[src/rtl/emif_axi_rd_limiter.sv]
// AXI read-burst limiter in front of an EMIF: registers AR requests, issues them only while
// in-flight bursts are below MAX_OUTSTANDING, and passes the R channel straight through.
module emif_axi_rd_limiter #(
  parameter int unsigned ID_WIDTH        = 9,
  parameter int unsigned ADDR_WIDTH      = 32,
  parameter int unsigned LEN_WIDTH       = 8,
  parameter int unsigned DATA_WIDTH      = 512,
  parameter int unsigned USER_WIDTH      = 1,
  parameter int unsigned MAX_OUTSTANDING = 16
) (
  input  logic                                   clk,
  input  logic                                   rst,
  // Upstream AR
  input  logic                                   s_arvalid,
  output logic                                   s_arready,
  input  logic [ID_WIDTH-1:0]                    s_arid,
  input  logic [ADDR_WIDTH-1:0]                  s_araddr,
  input  logic [LEN_WIDTH-1:0]                   s_arlen,
  input  logic [2:0]                             s_arsize,
  input  logic [1:0]                             s_arburst,
  input  logic [USER_WIDTH-1:0]                  s_aruser,
  // Downstream AR
  output logic                                   m_arvalid,
  input  logic                                   m_arready,
  output logic [ID_WIDTH-1:0]                    m_arid,
  output logic [ADDR_WIDTH-1:0]                  m_araddr,
  output logic [LEN_WIDTH-1:0]                   m_arlen,
  output logic [2:0]                             m_arsize,
  output logic [1:0]                             m_arburst,
  output logic [USER_WIDTH-1:0]                  m_aruser,
  // Downstream R
  input  logic                                   m_rvalid,
  output logic                                   m_rready,
  input  logic [ID_WIDTH-1:0]                    m_rid,
  input  logic [DATA_WIDTH-1:0]                  m_rdata,
  input  logic [1:0]                             m_rresp,
  input  logic                                   m_rlast,
  input  logic [USER_WIDTH-1:0]                  m_ruser,
  // Upstream R
  output logic                                   s_rvalid,
  input  logic                                   s_rready,
  output logic [ID_WIDTH-1:0]                    s_rid,
  output logic [DATA_WIDTH-1:0]                  s_rdata,
  output logic [1:0]                             s_rresp,
  output logic                                   s_rlast,
  output logic [USER_WIDTH-1:0]                  s_ruser,
  // Status
  output logic [$clog2(MAX_OUTSTANDING+1)-1:0]   outstanding,
  output logic                                   err_underflow
);

  localparam int unsigned CntW = $clog2(MAX_OUTSTANDING + 1);
  localparam logic [CntW-1:0] MaxCnt = CntW'(MAX_OUTSTANDING);

  logic                  ar_full_q, ar_full_d;
  logic [ID_WIDTH-1:0]   arid_q, arid_d;
  logic [ADDR_WIDTH-1:0] araddr_q, araddr_d;
  logic [LEN_WIDTH-1:0]  arlen_q, arlen_d;
  logic [2:0]            arsize_q, arsize_d;
  logic [1:0]            arburst_q, arburst_d;
  logic [USER_WIDTH-1:0] aruser_q, aruser_d;
  logic [CntW-1:0]       cnt_q, cnt_d;
  logic                  err_q, err_d;

  logic ar_up_hs, ar_dn_hs, r_last_hs;

  // Both ready/valid outputs are forced low during reset so the EMIF sees nothing stale.
  assign m_arvalid = !rst && ar_full_q && (cnt_q < MaxCnt);
  assign s_arready = !rst && (!ar_full_q || (m_arvalid && m_arready));
  assign ar_dn_hs  = m_arvalid && m_arready;
  assign ar_up_hs  = s_arvalid && s_arready;
  assign r_last_hs = m_rvalid && s_rready && m_rlast;

  assign m_arid    = arid_q;
  assign m_araddr  = araddr_q;
  assign m_arlen   = arlen_q;
  assign m_arsize  = arsize_q;
  assign m_arburst = arburst_q;
  assign m_aruser  = aruser_q;

  assign s_rvalid = m_rvalid;
  assign s_rid    = m_rid;
  assign s_rdata  = m_rdata;
  assign s_rresp  = m_rresp;
  assign s_rlast  = m_rlast;
  assign s_ruser  = m_ruser;
  assign m_rready = s_rready;

  assign outstanding   = cnt_q;
  assign err_underflow = err_q;

  always_comb begin
    ar_full_d = ar_full_q;
    arid_d    = arid_q;
    araddr_d  = araddr_q;
    arlen_d   = arlen_q;
    arsize_d  = arsize_q;
    arburst_d = arburst_q;
    aruser_d  = aruser_q;
    if (ar_up_hs) begin
      ar_full_d = 1'b1;
      arid_d    = s_arid;
      araddr_d  = s_araddr;
      arlen_d   = s_arlen;
      arsize_d  = s_arsize;
      arburst_d = s_arburst;
      aruser_d  = s_aruser;
    end else if (ar_dn_hs) begin
      ar_full_d = 1'b0;
    end
  end

  always_comb begin
    cnt_d = cnt_q;
    err_d = err_q;
    case ({ar_dn_hs, r_last_hs})
      2'b10: cnt_d = cnt_q + 1'b1;
      2'b01: begin
        // A burst completing with nothing in flight is a protocol error; hold at zero.
        if (cnt_q == '0) err_d = 1'b1;
        else             cnt_d = cnt_q - 1'b1;
      end
      default: cnt_d = cnt_q;
    endcase
  end

  always_ff @(posedge clk) begin
    if (rst) begin
      ar_full_q <= 1'b0;
      cnt_q     <= '0;
      err_q     <= 1'b0;
    end else begin
      ar_full_q <= ar_full_d;
      cnt_q     <= cnt_d;
      err_q     <= err_d;
    end
  end

  // Payload needs no reset: it is only observed while ar_full_q is set.
  always_ff @(posedge clk) begin
    arid_q    <= arid_d;
    araddr_q  <= araddr_d;
    arlen_q   <= arlen_d;
    arsize_q  <= arsize_d;
    arburst_q <= arburst_d;
    aruser_q  <= aruser_d;
  end

endmodule

[config.mk]
export PLATFORM = asap7
export DESIGN_NAME = emif_axi_rd_limiter
export DESIGN_NICKNAME = d
export VERILOG_FILES = /design/src/rtl/emif_axi_rd_limiter.sv
export SDC_FILE = /design/constraint.sdc
export NUM_CORES = 1
export LEC_CHECK = 0
export ABC_AREA = 1
export BUFFER_PORTS_ARGS = -buffer_cell BUFx2_ASAP7_75t_R
export CAP_MARGIN = 20
export CORE_AREA = 1 1 39.6 39.8
export CORNER = BC
export CTS_CLUSTER_SIZE = 30
export DETAILED_ROUTE_END_ITERATION = 8
export DIE_AREA = 0 0 40.6 40.8
export HOLD_SLACK_MARGIN = 6.0
export PLACE_DENSITY = 0.33
export SETUP_SLACK_MARGIN = 40.0
export SYNTH_ARGS = -nofsm -noshare
export SYNTH_HDL_FRONTEND = slang
export SYNTH_SLANG_ARGS = --single-unit
[constraint.sdc]
# times in ps, capacitances in fF
create_clock -name clk -period 230 [get_ports clk]
set_input_delay 34.5 -clock clk [delete_from_list [all_inputs] [get_ports clk]]
set_output_delay 34.5 -clock clk [all_outputs]
set_load 1 [all_outputs]
* Word level (Yosys, flattened, before mapping)
Cells that the tools add are included.
Storage, ports and cells: bits in registers 62, output and inout bits 590, word-level logic and storage cells 34
Operators by class: add/sub/neg operators 2, order comparisons 1, eq/ne operators 3, muxes and demuxes 4, reduce and logical (&&, ||, !) cells 15
Operator list (number):
- $pmux 5 s2 | 1
- $logic_and 1x1->1 | 7
- $add 5x1->5 const B | 1
- $logic_not 5->1 | 1
- $lt 5x5->1 const B | 1
- $mux 5 | 1
- $sub 5x1->5 const B | 1
- $reduce_and 2->1 | 2
- $reduce_bool 2->1 | 2
- $eq 2x1->1 const B | 1
- $eq 2x2->1 const B | 1
- $logic_not 1->1 | 2
- $mux 1 | 2
- $ne 2x2->1 const B | 1
- $logic_or 1x1->1 | 1

* Logic depth before layout (Yosys ltp)
Gate-level depths: netlist of run 1.
depth in word-level cells 8, gate-level depth with buffers 11, depth with buffers taken out 10

* Least setup slack after synthesis of run 1
Ideal clock, no wire load.
path kind reg-to-reg, start point register cnt_q[4], in the netlist outstanding[4], end point register cnt_q[3], in the netlist outstanding[3], library setup time 15.4 ps, data arrival time 214.2 ps, data required time 214.6 ps, setup slack 0.4 ps, cell stages (with the launch flop) 12, cells stage by stage DFFHQNx1 > BUFx6f > INVx5 > NOR3x2 > AOI21x1 > FAx1 > INVx1 > FAx1 > XNOR2x2 > NAND2x1 > AND2x2 > NOR2x1
Between the ends: longest elaborated chain between the ends 6, elaborated cells between the ends (all ways) 10, classes of those cells order compare: 1; eq/ne: 3; mux: 1; reduce/logical: 5
Ends and longest elaborated chain:
- from (decl) | RTL line 62 | logic [CntW-1:0] cnt_q, cnt_d;
- from (signal assigned) | RTL line 134 | cnt_q <= cnt_d;
- $lt 5x5->1 * | RTL line 68 | assign m_arvalid = !rst && ar_full_q && (cnt_q < MaxCnt);
- $logic_and 1x1->1 * | RTL line 68
- via m_arvalid | RTL line 23 | output logic m_arvalid,
- $logic_and 1x1->1 * | RTL line 70 | assign ar_dn_hs = m_arvalid && m_arready;
- $eq 2x1->1 or $eq 2x2->1 (tied branches) | RTL line 116 | case ({ar_dn_hs, r_last_hs})
- $ne 2x2->1 (no source line) or $reduce_bool 2->1 (tied branches)
- $reduce_and 2->1 (no source line)
Mark *: on every way through the listed nets, which the timed path passes. The rest lies on a longest branch. A chain may end at the register's enable or synchronous reset.

* Final worst setup path of run 1
start point register cnt_q[4], in the netlist outstanding[4], end point output s_arready
Between the ends: longest elaborated chain between the ends 5
Ends and longest elaborated chain:
- $lt 5x5->1 | RTL line 68
- $logic_and 1x1->1 | RTL line 68
- $logic_and 1x1->1 | RTL line 69 | assign s_arready = !rst && (!ar_full_q || (m_arvalid && m_arready));
- $logic_or 1x1->1 | RTL line 69
- $logic_and 1x1->1 | RTL line 69
- to (decl) | RTL line 15 | output logic s_arready,
Every way passes these cells.

==> results by group, run 1 <==
Finish
  – Synthesis-to-finish area growth: -4.86%
  – # diodes: 0
  – Ratio of cells with drive above 1 in the final layout: 0.608
  – Final #Nets: roughly 1100
  – Number of fill cells: 5177
  – Final core utilization: 0.0508
  – Area of the multi-input gates: approximately 19 µm²
  – Sequential standard cell area: between 15 and 20 µm²

Synth
  – FF+latch count, synth: 62
  – Top cell type's share of synthesized area: 0.483
  – Most frequent cell after synthesis: BUFx2
  – Area leader, netlist: BUFx2
  – Syn_area_per_cell: between 0.09 and 0.1 µm²
  – Post-synthesis sequential area ratio: 0.227
  – Warnings from Yosys: 1
  – Cell area after synthesis: slightly below 80 µm²
  – Post-synth top cells: BUFx2 (527), INVx1 (67), DFFHQNx1 (62)
  – Cell variety after synth: 25
  – Prevailing post-synth register cell: DFFHQNx1
  – Async SR Flop Fraction: 0
  – Area contributors post-synth: BUFx2 (48%), DFFHQNx1 (23%), OAI21x1 (8.7%), NAND2x2 (5.5%), INVx1 (3.7%)
  – Syn nets: ~1400
  – Post-Syn Instances: approximately 800

Setup path
  – Critical Path End: s_arready
  – Reg2reg end: outstanding[3]
  – FF-to-FF Start: outstanding[4]
  – CP Launch Type: flop
  – CP Launch Point: outstanding[4]
  – CP Max Fanout: 4
  – Critical path class: reg -> out
  – Critical Path RT: 196 ps
  – Arrival time worst endpoint: approximately 170 ps
  – Critical Path Sink Type: output port
  – Worst Reg-to-Reg Cells: 10
  – R2R setup slack: 26 ps

Routing
  – DRT Pass-1 Iters: 4
  – Via count: 4898
  – Routed len/inst: 9.89 µm
  – DRC: 0
  – Detail Route M4 WL: ~3600 µm
  – Via density per instance: roughly 5.4
  – Wl on M2: about 590 µm
  – Drt first-iter violations: 139
  – DRT antenna net count: 0
  – DRT Wirelength: 9040 µm
  – M3 WL: ~790 µm

Timing
  – Slew of the pin with the lowest slew margin: 45.5 ps
  – Max Freq: 4860 MHz
  – Crit share post-route: 0.895
  – Post-route minimum period: slightly above 200 ps
  – Setup TNS Final: 0 ps
  – Relative slew margins: 0.858
  – RSZ-0062 raised after global routing: yes
  – Slew Viols, Final: 0
  – Fin. Hold Viols: 0
  – Final setup viols: 0
  – Worst Skew: around 3.0 ps

Job
  – Max Cap Viol: 0

Die
  – Core ar.: about 1500 µm²
  – I/O pin count: around 1200
  – Initial Util: 0.0534
  – Die X: 40.6 µm
  – Die height: slightly above 40 µm
  – # rows: 143
  – Die area: roughly 1700 µm²

Power
  – LEAKAGE: 43.6 nW
  – Total Power: 1.40 mW
  – Pwr Density: between 15000 and 20000 nW/µm²
  – Worst VDD drop: slightly above 4000 µV

Global route
  – Total GRT Usage: 0.0636
  – First-pass GRT wire length: between 9000 and 10000 µm
  – GRT overflow: 0
  – Vias in the first global route: approximately 4500
  – Largest net degree at the start of global routing: 13

Clocking
  – Clk buf depth: 2
  – # H-tree levels: 3
  – Clock sinks: 62
  – Worst-path clk slew: around 15 ps
  – CTS tree: done
  – CTS root buf: BUFx8
  – Clock Latency Late Sink: approximately 47 ps
  – Num CTS Buffers: 9

Status
  – Status: complete, no violations

Placed design
  – Gp weighted congestion: around 0.57
  – HPWL after DPL: between 8000 and 9000 µm
  – Buffers on Ports: between 100 and 150

Min path
  – Min-Delay Path Class: in -> reg
## metal layers
layer,global-route usage,vias to the layer above,part of all wire
M3,0.0224,586,0.087
M5,0.148,268,0.39
M2,0.0226,1759,0.065
M1,-,1389,-
M6,0.0230,54,0.040
M7,0.00629,-,0.013
M4,0.145,842,0.40
## worst min path at each step
| stage | from | endpoint | slack, ps | cells after the start |
|---|---|---|---|---|
| final | s_araddr[28] | m_araddr[28] | 13 | 4 |
| after floorplan | m_araddr[0] | m_araddr[0] | 34 | 1 |
| after detailed placement | m_araddr[6] | m_araddr[6] | 35 | 1 |
| after global routing | s_araddr[28] | m_araddr[28] | 7 | 4 |
| after CTS | s_arlen[6] | m_arlen[6] | 6 | 4 |
| after global placement | m_araddr[9] | m_araddr[9] | 35 | 1 |
## placed cells by master, fill, tap and decap left out, drive strengths merged, types with 3 or more instances in the layout
cell type / n
BUF: 271
INV: 72
DFFHQN: 62
NAND2: 60
OAI21: 59
NOR2: 6
AO21: 5
AOI21: 4
AND2: 4
NAND3: 3
## worst max-delay path, stage by stage, from the launching register on
cell and delay, ps:
DFFHQNx1 48, INVx5 10, NOR3x2 12, AO21x2 24
NAND2x1 9, INVx1 6, BUFx2 14
## per-stage QoR
stage               setup slack (ps)  instances  hold WS (ps)  instance area [µm²]
finish                          24.1        914          12.8                 75.6
global placement                9.54        782          34.8                 60.3
CTS                             16.1        913          6.08                 75.1
floorplan                       1.85        821          34.0                 79.5
global route                    11.8        914          7.48                 75.6
detailed placement              10.2        782          35.0                 60.3
## final cells by class
| class | count | area share |
|---|---|---|
| inverters | 69 | 0.0409 |
| repair buffers | 259 | 0.295 |
| clock inverters | 4 | 0.00829 |
| well taps | 358 | 0.138 |
| clock buffers | 12 | 0.0285 |
| multi-input cells | 150 | 0.250 |
| flip-flops and latches | 62 | 0.239 |
## power by group
| part | switching [mW] | total, mW | internal [mW] | leakage, nW |
|---|---|---|---|---|
| Combinational | 0.161 | 0.354 | 0.193 | 31.6 |
| Clock | 0.218 | 0.478 | 0.259 | 2.25 |
| Sequential | 0.0566 | 0.569 | 0.513 | 9.70 |
| Total | 0.436 | 1.40 | 0.965 | 43.6 |
## repair_timing
action                                 4_1_cts  5_1_grt
hold buffers                               103        1
gates cloned                                 5        0
setup endpoints to repair                   55       58
pin swaps                                   38       56
setup buffers                                7        0
resized for setup                           58       10
endpoints found under the hold margin       58        1
## cells by family after synthesis
group | after synthesis | synth area share
compound gates | 69 | 0.0992
fa+ha+maj | 2 | 0.00514
flops | 62 | 0.227
simple gates | 78 | 0.114
xor+xnor | 1 | 0.00202
buf+inv | 609 | 0.552
## registers in the layout (all words and copies together) (netlist names)
register,cells
ar_full_q,1
err_underflow,1
m_araddr,32
m_arburst,2
m_arid,9
m_arlen,8
m_arsize,3
m_aruser,1
outstanding,5
Power figures use the tool's default switching activity.
==> run 2: changes to the inputs <==
--- a/config.mk
+++ b/config.mk
@@ -5,14 +5,13 @@
 export SDC_FILE = /design/constraint.sdc
 export NUM_CORES = 1
 export LEC_CHECK = 0
-export ABC_AREA = 1
 export BUFFER_PORTS_ARGS = -buffer_cell BUFx2_ASAP7_75t_R
 export CAP_MARGIN = 20
-export CORE_AREA = 1 1 39.6 39.8
+export CORE_AREA = 1 1 38.9 39.1
 export CORNER = BC
 export CTS_CLUSTER_SIZE = 30
 export DETAILED_ROUTE_END_ITERATION = 8
-export DIE_AREA = 0 0 40.6 40.8
+export DIE_AREA = 0 0 39.9 40.1
 export HOLD_SLACK_MARGIN = 6.0
 export PLACE_DENSITY = 0.33
 export SETUP_SLACK_MARGIN = 40.0
==> results by group, run 2 <==
Finish
  – Commonest non-fill, non-tap cell in the layout: BUFx2
  – Ratio of cells with drive above 1 in the final layout: 0.657 (+0.0487)
  – Synthesis-to-finish area growth: -4.42%
  – Final cell count without fillers: 884 (-3.3%)
  – # diodes: 0 (unchanged)
  – Final #Nets: 1117 (-1.9%)
  – Sequential standard cell area: 18.1 µm² (about the same)
  – Area of the multi-input gates: 18.4 µm² (-2.7%)
  – Largest register FFs: 32 (unchanged)
  – Most frequent cells in the layout: BUFx2 (195), INVx1 (64), DFFHQNx1 (61)
  – Number of fill cells: 5012 (-3.2%)

Timing
  – Final setup viols: 0 (unchanged)
  – Crit share post-route: 0.997 (+0.101)
  – Worst Slack Setup Final: 0.769 ps (-23.3 ps)
  – Fin. Hold Viols: 0 (unchanged)
  – Worst Skew: 3.74 ps (+0.705 ps)
  – Hold Slack: 12.7 ps (-0.115 ps)
  – Slew of the pin with the lowest slew margin: 40.0 ps (-5.45 ps)
  – Relative slew margins: 0.875 (+0.0170)
  – RSZ-0062 raised after global routing: yes
  – Post-route minimum period: 229 ps (+23.3 ps)
  – Setup TNS Final: 0 ps (unchanged)
  – Slew Viols, Final: 0 (unchanged)
  – Max Freq: 4360 MHz (-10%)

Setup path
  – Worst Reg-to-Reg Cells: 10 (unchanged)
  – Critical Path RT: 277 ps (+82 ps)
  – CP top delay family: compound AO/OA/AOI/OAI gates
  – Critical Path Sink Type: flop
  – FF-to-FF Start: ar_full_q
  – Cell Chain, Critical Path: NOR2x2, AO31x2, INVx3, FAx1, INVx1, FAx1, AND4x1, OA31x2, AOI221x1, AO21x1
  – Slowest stage delay, CP: 50 ps (+2 ps)
  – CP Launch Type: flop
  – Max stage delay cell, worst path: DFFHQNx2
  – CP most frequent cell: FAx1
  – Critical path class: reg -> reg
  – CP Max Fanout: 4 (unchanged)
  – R2R setup slack: 0.8 ps (-25 ps)
  – WP buf/inv: 2 (-1)
  – Arrival time worst endpoint: 276 ps (+105 ps)
  – Reg2reg end: outstanding[3]

Global route
  – Largest net degree at the start of global routing: 18 (+5)
  – Total GRT Usage: 0.0630 (-0.000559)
  – First-pass GRT wire length: 9570 µm (-3.5%)
  – Vias in the first global route: 4359 (-3.3%)
  – GR peak layer: M4
  – M3 usage: 0.0287 (+0.00625)
  – GRT overflow: 0 (unchanged)
  – GRT M2 Usage: 0.0220 (-0.000621)
  – GR Util M4: 0.149 (+0.00384)

Synth
  – Syn_area_per_cell: 0.0928 µm² (-4.2%)
  – Post-Syn Instances: 825 (+0.49%)
  – Prevailing post-synth register cell: DFFHQNx1
  – Most frequent cell after synthesis: BUFx2
  – Warnings from Yosys: 1 (unchanged)
  – Post-synthesis sequential area ratio: 0.236 (+0.00875)
  – Top cell type's share of synthesized area: 0.503 (+0.0195)
  – Area contributors post-synth: BUFx2 (50%), DFFHQNx1 (24%), NOR2x1 (6.6%), AO21x2 (4.0%), INVx1 (3.7%)
  – Cell variety after synth: 28 (+12%)
  – FF+latch count, synth: 62 (unchanged)
  – Syn nets: 1413 (+0.28%)
  – Async SR Flop Fraction: 0 (unchanged)
  – Area leader, netlist: BUFx2
  – Cell area after synthesis: 76.5 µm² (-3.7%)
  – Post-synth top cells: BUFx2 (528), INVx1 (65), DFFHQNx1 (62)

Job
  – Max Cap Viol: 0 (unchanged)

Power
  – Total Power: 1.48 mW (+5.5%)
  – Worst VDD drop: 4630 µV (+13%)
  – LEAKAGE: 41.7 nW (-4.5%)
  – Pwr Density: 20200 nW/µm² (+9.1%)

Min path
  – Hold Path Sink: m_araddr[14]
  – Min-Delay Path Class: in -> reg
  – Hold depth: 3 (-1)
  – Hold Crit Start: s_araddr[14]

Die
  – Die area: 1600 µm² (-3.4%)
  – Die X: 39.9 µm (-1.7%)
  – Initial Util: 0.0535 (+0.0000975)
  – # rows: 140 (-2.1%)
  – Core ar.: 1430 µm² (-3.9%)
  – Die height: 40.1 µm (-1.7%)
  – I/O pin count: 1176 (unchanged)

Placed design
  – Buffers on Ports: 127 (unchanged)
  – Place WS: -17.9 ps (-28.1 ps)
  – HPWL after DPL: 8200 µm (-3.8%)
  – Gp weighted congestion: 0.564 (-1.7%)
  – Placed Cells: 784 (+0.26%)

Clocking
  – Clk buf depth: 2 (unchanged)
  – CTS tree: done
  – Worst-path clk slew: 17 ps (+2 ps)
  – # H-tree levels: 3 (unchanged)
  – Clock Latency Late Sink: 48 ps (about the same)
  – CTS root buf: BUFx8
  – Clock sinks: 62 (unchanged)
  – Num CTS Buffers: 9 (unchanged)

Routing
  – DRT antenna net count: 0 (unchanged)
  – DRC: 0 (unchanged)
  – Via count: 4679 (-4.5%)
  – DRT Pass-1 Iters: 6 (+2)
  – Routed len/inst: 9.89 µm (about the same)
  – Drt first-iter violations: 63 (-55%)
  – DRT Wirelength: 8750 µm (-3.2%)
  – Via density per instance: 5.29 (-1.2%)

Status
  – Status: complete, no violations
## run 2: changes by cell type in the layout (fill, tap and decap cells not counted), sizes merged, moves of 3 or more
cell / previous run / this run
AND4: 0 / 4
AO21: 5 / 62
AOI21: 4 / 0
BUF: 271 / 248
INV: 72 / 68
NAND2: 60 / 0
NOR2: 6 / 58
OAI21: 59 / 0
OR2: 0 / 3
## run 2: worst reg2reg max path, delay by kind of cell (launching register included)
family                     cells  stage delay, ps
buffers and inverters          2              25
AOI/OAI and AO/OA              4              73
adders and majority gates      2              42
DFF                            1              50
and+or+nand+nor                2              39
## run 2: repair_timing
| action | in CTS | in global routing |
|---|---|---|
| endpoints found under the hold margin | 56 | 0 |
| gates cloned | 0 | 6 |
| pin swaps | 4 | 2 |
| setup buffers | 4 | 5 |
| endpoints found under the setup margin | 54 | 55 |
| hold buffers | 70 | 0 |
| resized for setup | 6 | 85 |
## run 2: logic make-up after synthesis
kind of cell | synth area share
buffers and inverters | 0.565
adders and majority gates | 0.00533
AOI/OAI and AO/OA | 0.0977
DFF | 0.236
and+or+nand+nor | 0.0958
## run 2: worst max-delay path by stage
stage / start / end / slack (ps) / cells after the start
2_1_floorplan: ar_full_q / outstanding[3] / -0.7 / 10
4_1_cts: ar_full_q / outstanding[3] / 0.8 / 10
6_report: ar_full_q / outstanding[3] / 0.8 / 10
3_5_place_dp: s_rready / outstanding[3] / -18 / 11
3_3_place_gp: s_rready / outstanding[3] / -17 / 11
5_1_grt: ar_full_q / outstanding[3] / -7 / 10
## run 2: final cells by class
cell class,count,area share
multi-input cells,155,0.252
clock buffers,14,0.0365
well taps,351,0.140
inverters,67,0.0413
clock inverters,1,0.000996
repair buffers,234,0.282
flip-flops and latches,62,0.247
## run 2: per-stage QoR
step           utilization  area (µm²)
5_1_grt             0.0511        73.2
4_1_cts             0.0468        67.0
2_1_floorplan            -        76.8
3_5_place_dp        0.0408        58.4
6_report            0.0511        73.2
3_3_place_gp        0.0408        58.4
## run 2: layer usage
layer / routed length (µm) / vias to the layer above / share of wire
M4: 3560 / 805 / 0.41
M2: 609 / 1753 / 0.070
M1: - / 1378 / -
M5: 3240 / 236 / 0.37
M7: 14 / - / 0.0016
M6: 350 / 28 / 0.040
M3: 975 / 479 / 0.11
## run 2: power by group
| part | internal [mW] | switching [mW] |
|---|---|---|
| registers | 0.502 | 0.0700 |
| logic | 0.243 | 0.151 |
| clock network | 0.310 | 0.202 |
==> run 3: changes to the inputs <==
--- a/config.mk
+++ b/config.mk
@@ -13,8 +13,9 @@
 export DETAILED_ROUTE_END_ITERATION = 8
 export DIE_AREA = 0 0 39.9 40.1
 export HOLD_SLACK_MARGIN = 6.0
-export PLACE_DENSITY = 0.33
+export PLACE_DENSITY = 0.32
 export SETUP_SLACK_MARGIN = 40.0
 export SYNTH_ARGS = -nofsm -noshare
 export SYNTH_HDL_FRONTEND = slang
 export SYNTH_SLANG_ARGS = --single-unit
+export TNS_END_PERCENT = 5
==> constraint.sdc (replaced) <==
# times in ps, capacitances in fF
create_clock -name clk -period 281 [get_ports clk]
set_input_delay 42.15 -clock clk [delete_from_list [all_inputs] [get_ports clk]]
set_output_delay 42.15 -clock clk [all_outputs]
set_load 1 [all_outputs]
==> results by group, run 3 (synthesis results as in run 2) <==
Clocking
  – Clk buf depth: 2 (unchanged)
  – Clock Latency Late Sink: 49 ps (about the same)
  – # H-tree levels: 3 (unchanged)
  – Worst-path clk slew: 17 ps (about the same)
  – Clock sinks: 62 (unchanged)
  – Num CTS Buffers: 9 (unchanged)
  – CTS tree: done
  – CTS root buf: BUFx8

Placed design
  – HPWL after DPL: 8380 µm (+2.2%)
  – Buffers on Ports: 127 (unchanged)
  – Gp weighted congestion: 0.572 (+1.3%)

Global route
  – Total GRT Usage: 0.0642 (+0.00119)
  – Vias in the first global route: 4246 (-2.6%)
  – Largest net degree at the start of global routing: 29 (+11)
  – GRT overflow: 0 (unchanged)
  – First-pass GRT wire length: 9700 µm (+1.4%)

Finish
  – Most frequent cells in the layout: BUFx2 (185), INVx1 (65), DFFHQNx1 (61)
  – Final #Nets: 1078 (-3.5%)
  – Ratio of cells with drive above 1 in the final layout: 0.525 (-0.131)
  – # diodes: 0 (unchanged)
  – Largest register FFs: 32 (unchanged)
  – Synthesis-to-finish area growth: -16.6%
  – Commonest non-fill, non-tap cell in the layout: BUFx2

Die
  – Die area: 1600 µm² (unchanged)
  – Die X: 39.9 µm (unchanged)
  – Core ar.: 1430 µm² (unchanged)
  – Initial Util: 0.0535 (unchanged)
  – I/O pin count: 1176 (unchanged)
  – # rows: 140 (unchanged)
  – Die height: 40.1 µm (unchanged)

Setup path
  – Reg2reg end: outstanding[3]
  – CP Max Fanout: 4 (unchanged)
  – Critical Path RT: 329 ps (+52 ps)
  – Critical Path End: outstanding[3]
  – CP Launch Point: ar_full_q
  – Max stage delay cell, worst path: DFFHQNx2
  – Critical path class: reg -> reg
  – R2R setup slack: 47 ps (+47 ps)
  – Slowest stage delay, CP: 48 ps (-2 ps)
  – CP Launch Type: flop
  – Crit path depth: 10 (unchanged)
  – Critical Path Sink Type: flop
  – CP most frequent cell: FAx1
  – Arrival time worst endpoint: 282 ps (+5 ps)
  – Worst Reg-to-Reg Cells: 10 (unchanged)
  – Cell Chain, Critical Path: NOR2x2, AO31x2, INVx3, FAx1, INVx1, FAx1, AND4x1, OA31x2, AOI221x1, AO21x1
  – CP top delay family: compound AO/OA/AOI/OAI gates
  – WP buf/inv: 2 (unchanged)
  – FF-to-FF Start: ar_full_q

Timing
  – Worst Skew: 4.01 ps (+0.263 ps)
  – Relative slew margins: 0.730 (-0.145)
  – Crit share post-route: 0.831 (-0.166)
  – Slew of the pin with the lowest slew margin: 86.3 ps (+46.3 ps)
  – Slew Viols, Final: 0 (unchanged)
  – RSZ-0062 raised after global routing: no
  – Max Freq: 4280 MHz (-1.8%)
  – Setup TNS Final: 0 ps (unchanged)
  – Final setup viols: 0 (unchanged)
  – Post-route minimum period: 234 ps (+4.28 ps)
  – Fin. Hold Viols: 0 (unchanged)

Power
  – Register share of total power: 0.407 (+0.020)
  – Comb power frac: 0.237 (-0.029)
  – Sw frac: 0.282 (-0.00392)
  – Clk network pwr share: 0.356 (+0.010)
  – Pwr Density: 17400 nW/µm² (-14%)
  – Worst VDD drop: 3050 µV (-34%)
  – Pint: 0.796 mW (-25%)
  – Switching Power: 0.313 mW (-26%)
  – Total Power: 1.11 mW (-25%)
  – LEAKAGE: 32.4 nW (-22%)

Routing
  – Drt first-iter violations: 92 (+46%)
  – Via count: 4681 (+0.043%)
  – DRT Wirelength: 8890 µm (+1.6%)
  – DRT antenna net count: 0 (unchanged)
  – Routed len/inst: 10.5 µm (+6.2%)
  – DRT Pass-1 Iters: 5 (-1)
  – DRC: 0 (unchanged)
  – Via density per instance: 5.53 (+4.5%)

Job
  – Max Cap Viol: 0 (unchanged)

Status
  – Status: complete, no violations

Min path
  – Min-Delay Path Class: in -> reg
[run 3: cell count changes in the layout (fill, tap and decap cells not counted), moves of 2 or more]
cell,previous run,this run
NOR2x1,7,57
BUFx6f,8,2
BUFx12f,14,0
BUFx2,195,185
INVx3,4,2
BUFx3,15,11
BUFx4f,4,0
NOR2x2,51,1
[run 3: how the worst min path moves through the flow]
stage | start | end | slack, ps | cells after the start
3_5_place_dp | m_arlen[5] | m_arlen[5] | 49 | 2
4_1_cts | s_arlen[1] | m_arlen[1] | 7 | 2
5_1_grt | s_arlen[1] | m_arlen[1] | 9 | 2
2_1_floorplan | s_araddr[0] | m_araddr[0] | 46 | 1
3_3_place_gp | m_araddr[8] | m_araddr[8] | 49 | 2
6_report | s_arlen[1] | m_arlen[1] | 14 | 2
[run 3: routing by layer]
metal	global-route usage	wire [µm]	up-vias
M7	0.00104	22	-
M4	0.150	3640	872
M5	0.145	3420	244
M3	0.0280	916	543
M1	-	-	1301
M2	0.0215	569	1679
M6	0.0221	328	42
[run 3: repair_timing]
action                                 in CTS  in global routing
pin swaps                                   3                  1
gates resized for setup                     1                  0
hold buffers                               55                  0
endpoints found under the hold margin      55                  0
setup endpoints to repair                   1                  1
setup buffers                               4                  1
[run 3: per-stage QoR]
step | hold WS (ps) | util | instance area [µm²] | std cells | setup WS [ps]
2_1_floorplan | 45.7 | - | 76.7 | 825 | 41.5
3_3_place_gp | 49.4 | 0.0397 | 56.8 | 770 | 15.9
3_5_place_dp | 49.4 | 0.0397 | 56.8 | 770 | 12.9
4_1_cts | 7.13 | 0.0445 | 63.7 | 845 | 44.8
5_1_grt | 8.67 | 0.0446 | 63.8 | 846 | 40.2
6_report | 14.2 | 0.0446 | 63.8 | 846 | 47.5
[run 3: power by group through the flow]
| stage | logic (mW) | registers (mW) | clock network [mW] |
|---|---|---|---|
| 6_report | 0.263 | 0.451 | 0.395 |
| 5_1_grt | 0.281 | 0.454 | 0.432 |
| 4_1_cts | 0.270 | 0.452 | 0.416 |
| 3_5_place_dp | 0.250 | 0.461 | 0 |
| 3_3_place_gp | 0.249 | 0.461 | 0 |
| 2_1_floorplan | 0.333 | 0.456 | 0 |
[run 3: area by class of cell]
cell class              count  area [µm²]
clock buffers              15        2.49
clock inverters             1       0.102
fillers                  5023        1370
inverters                  67        2.99
multi-input cells         155        15.4
flip-flops and latches     62        18.1
well taps                 351        10.2
repair buffers            195        14.5
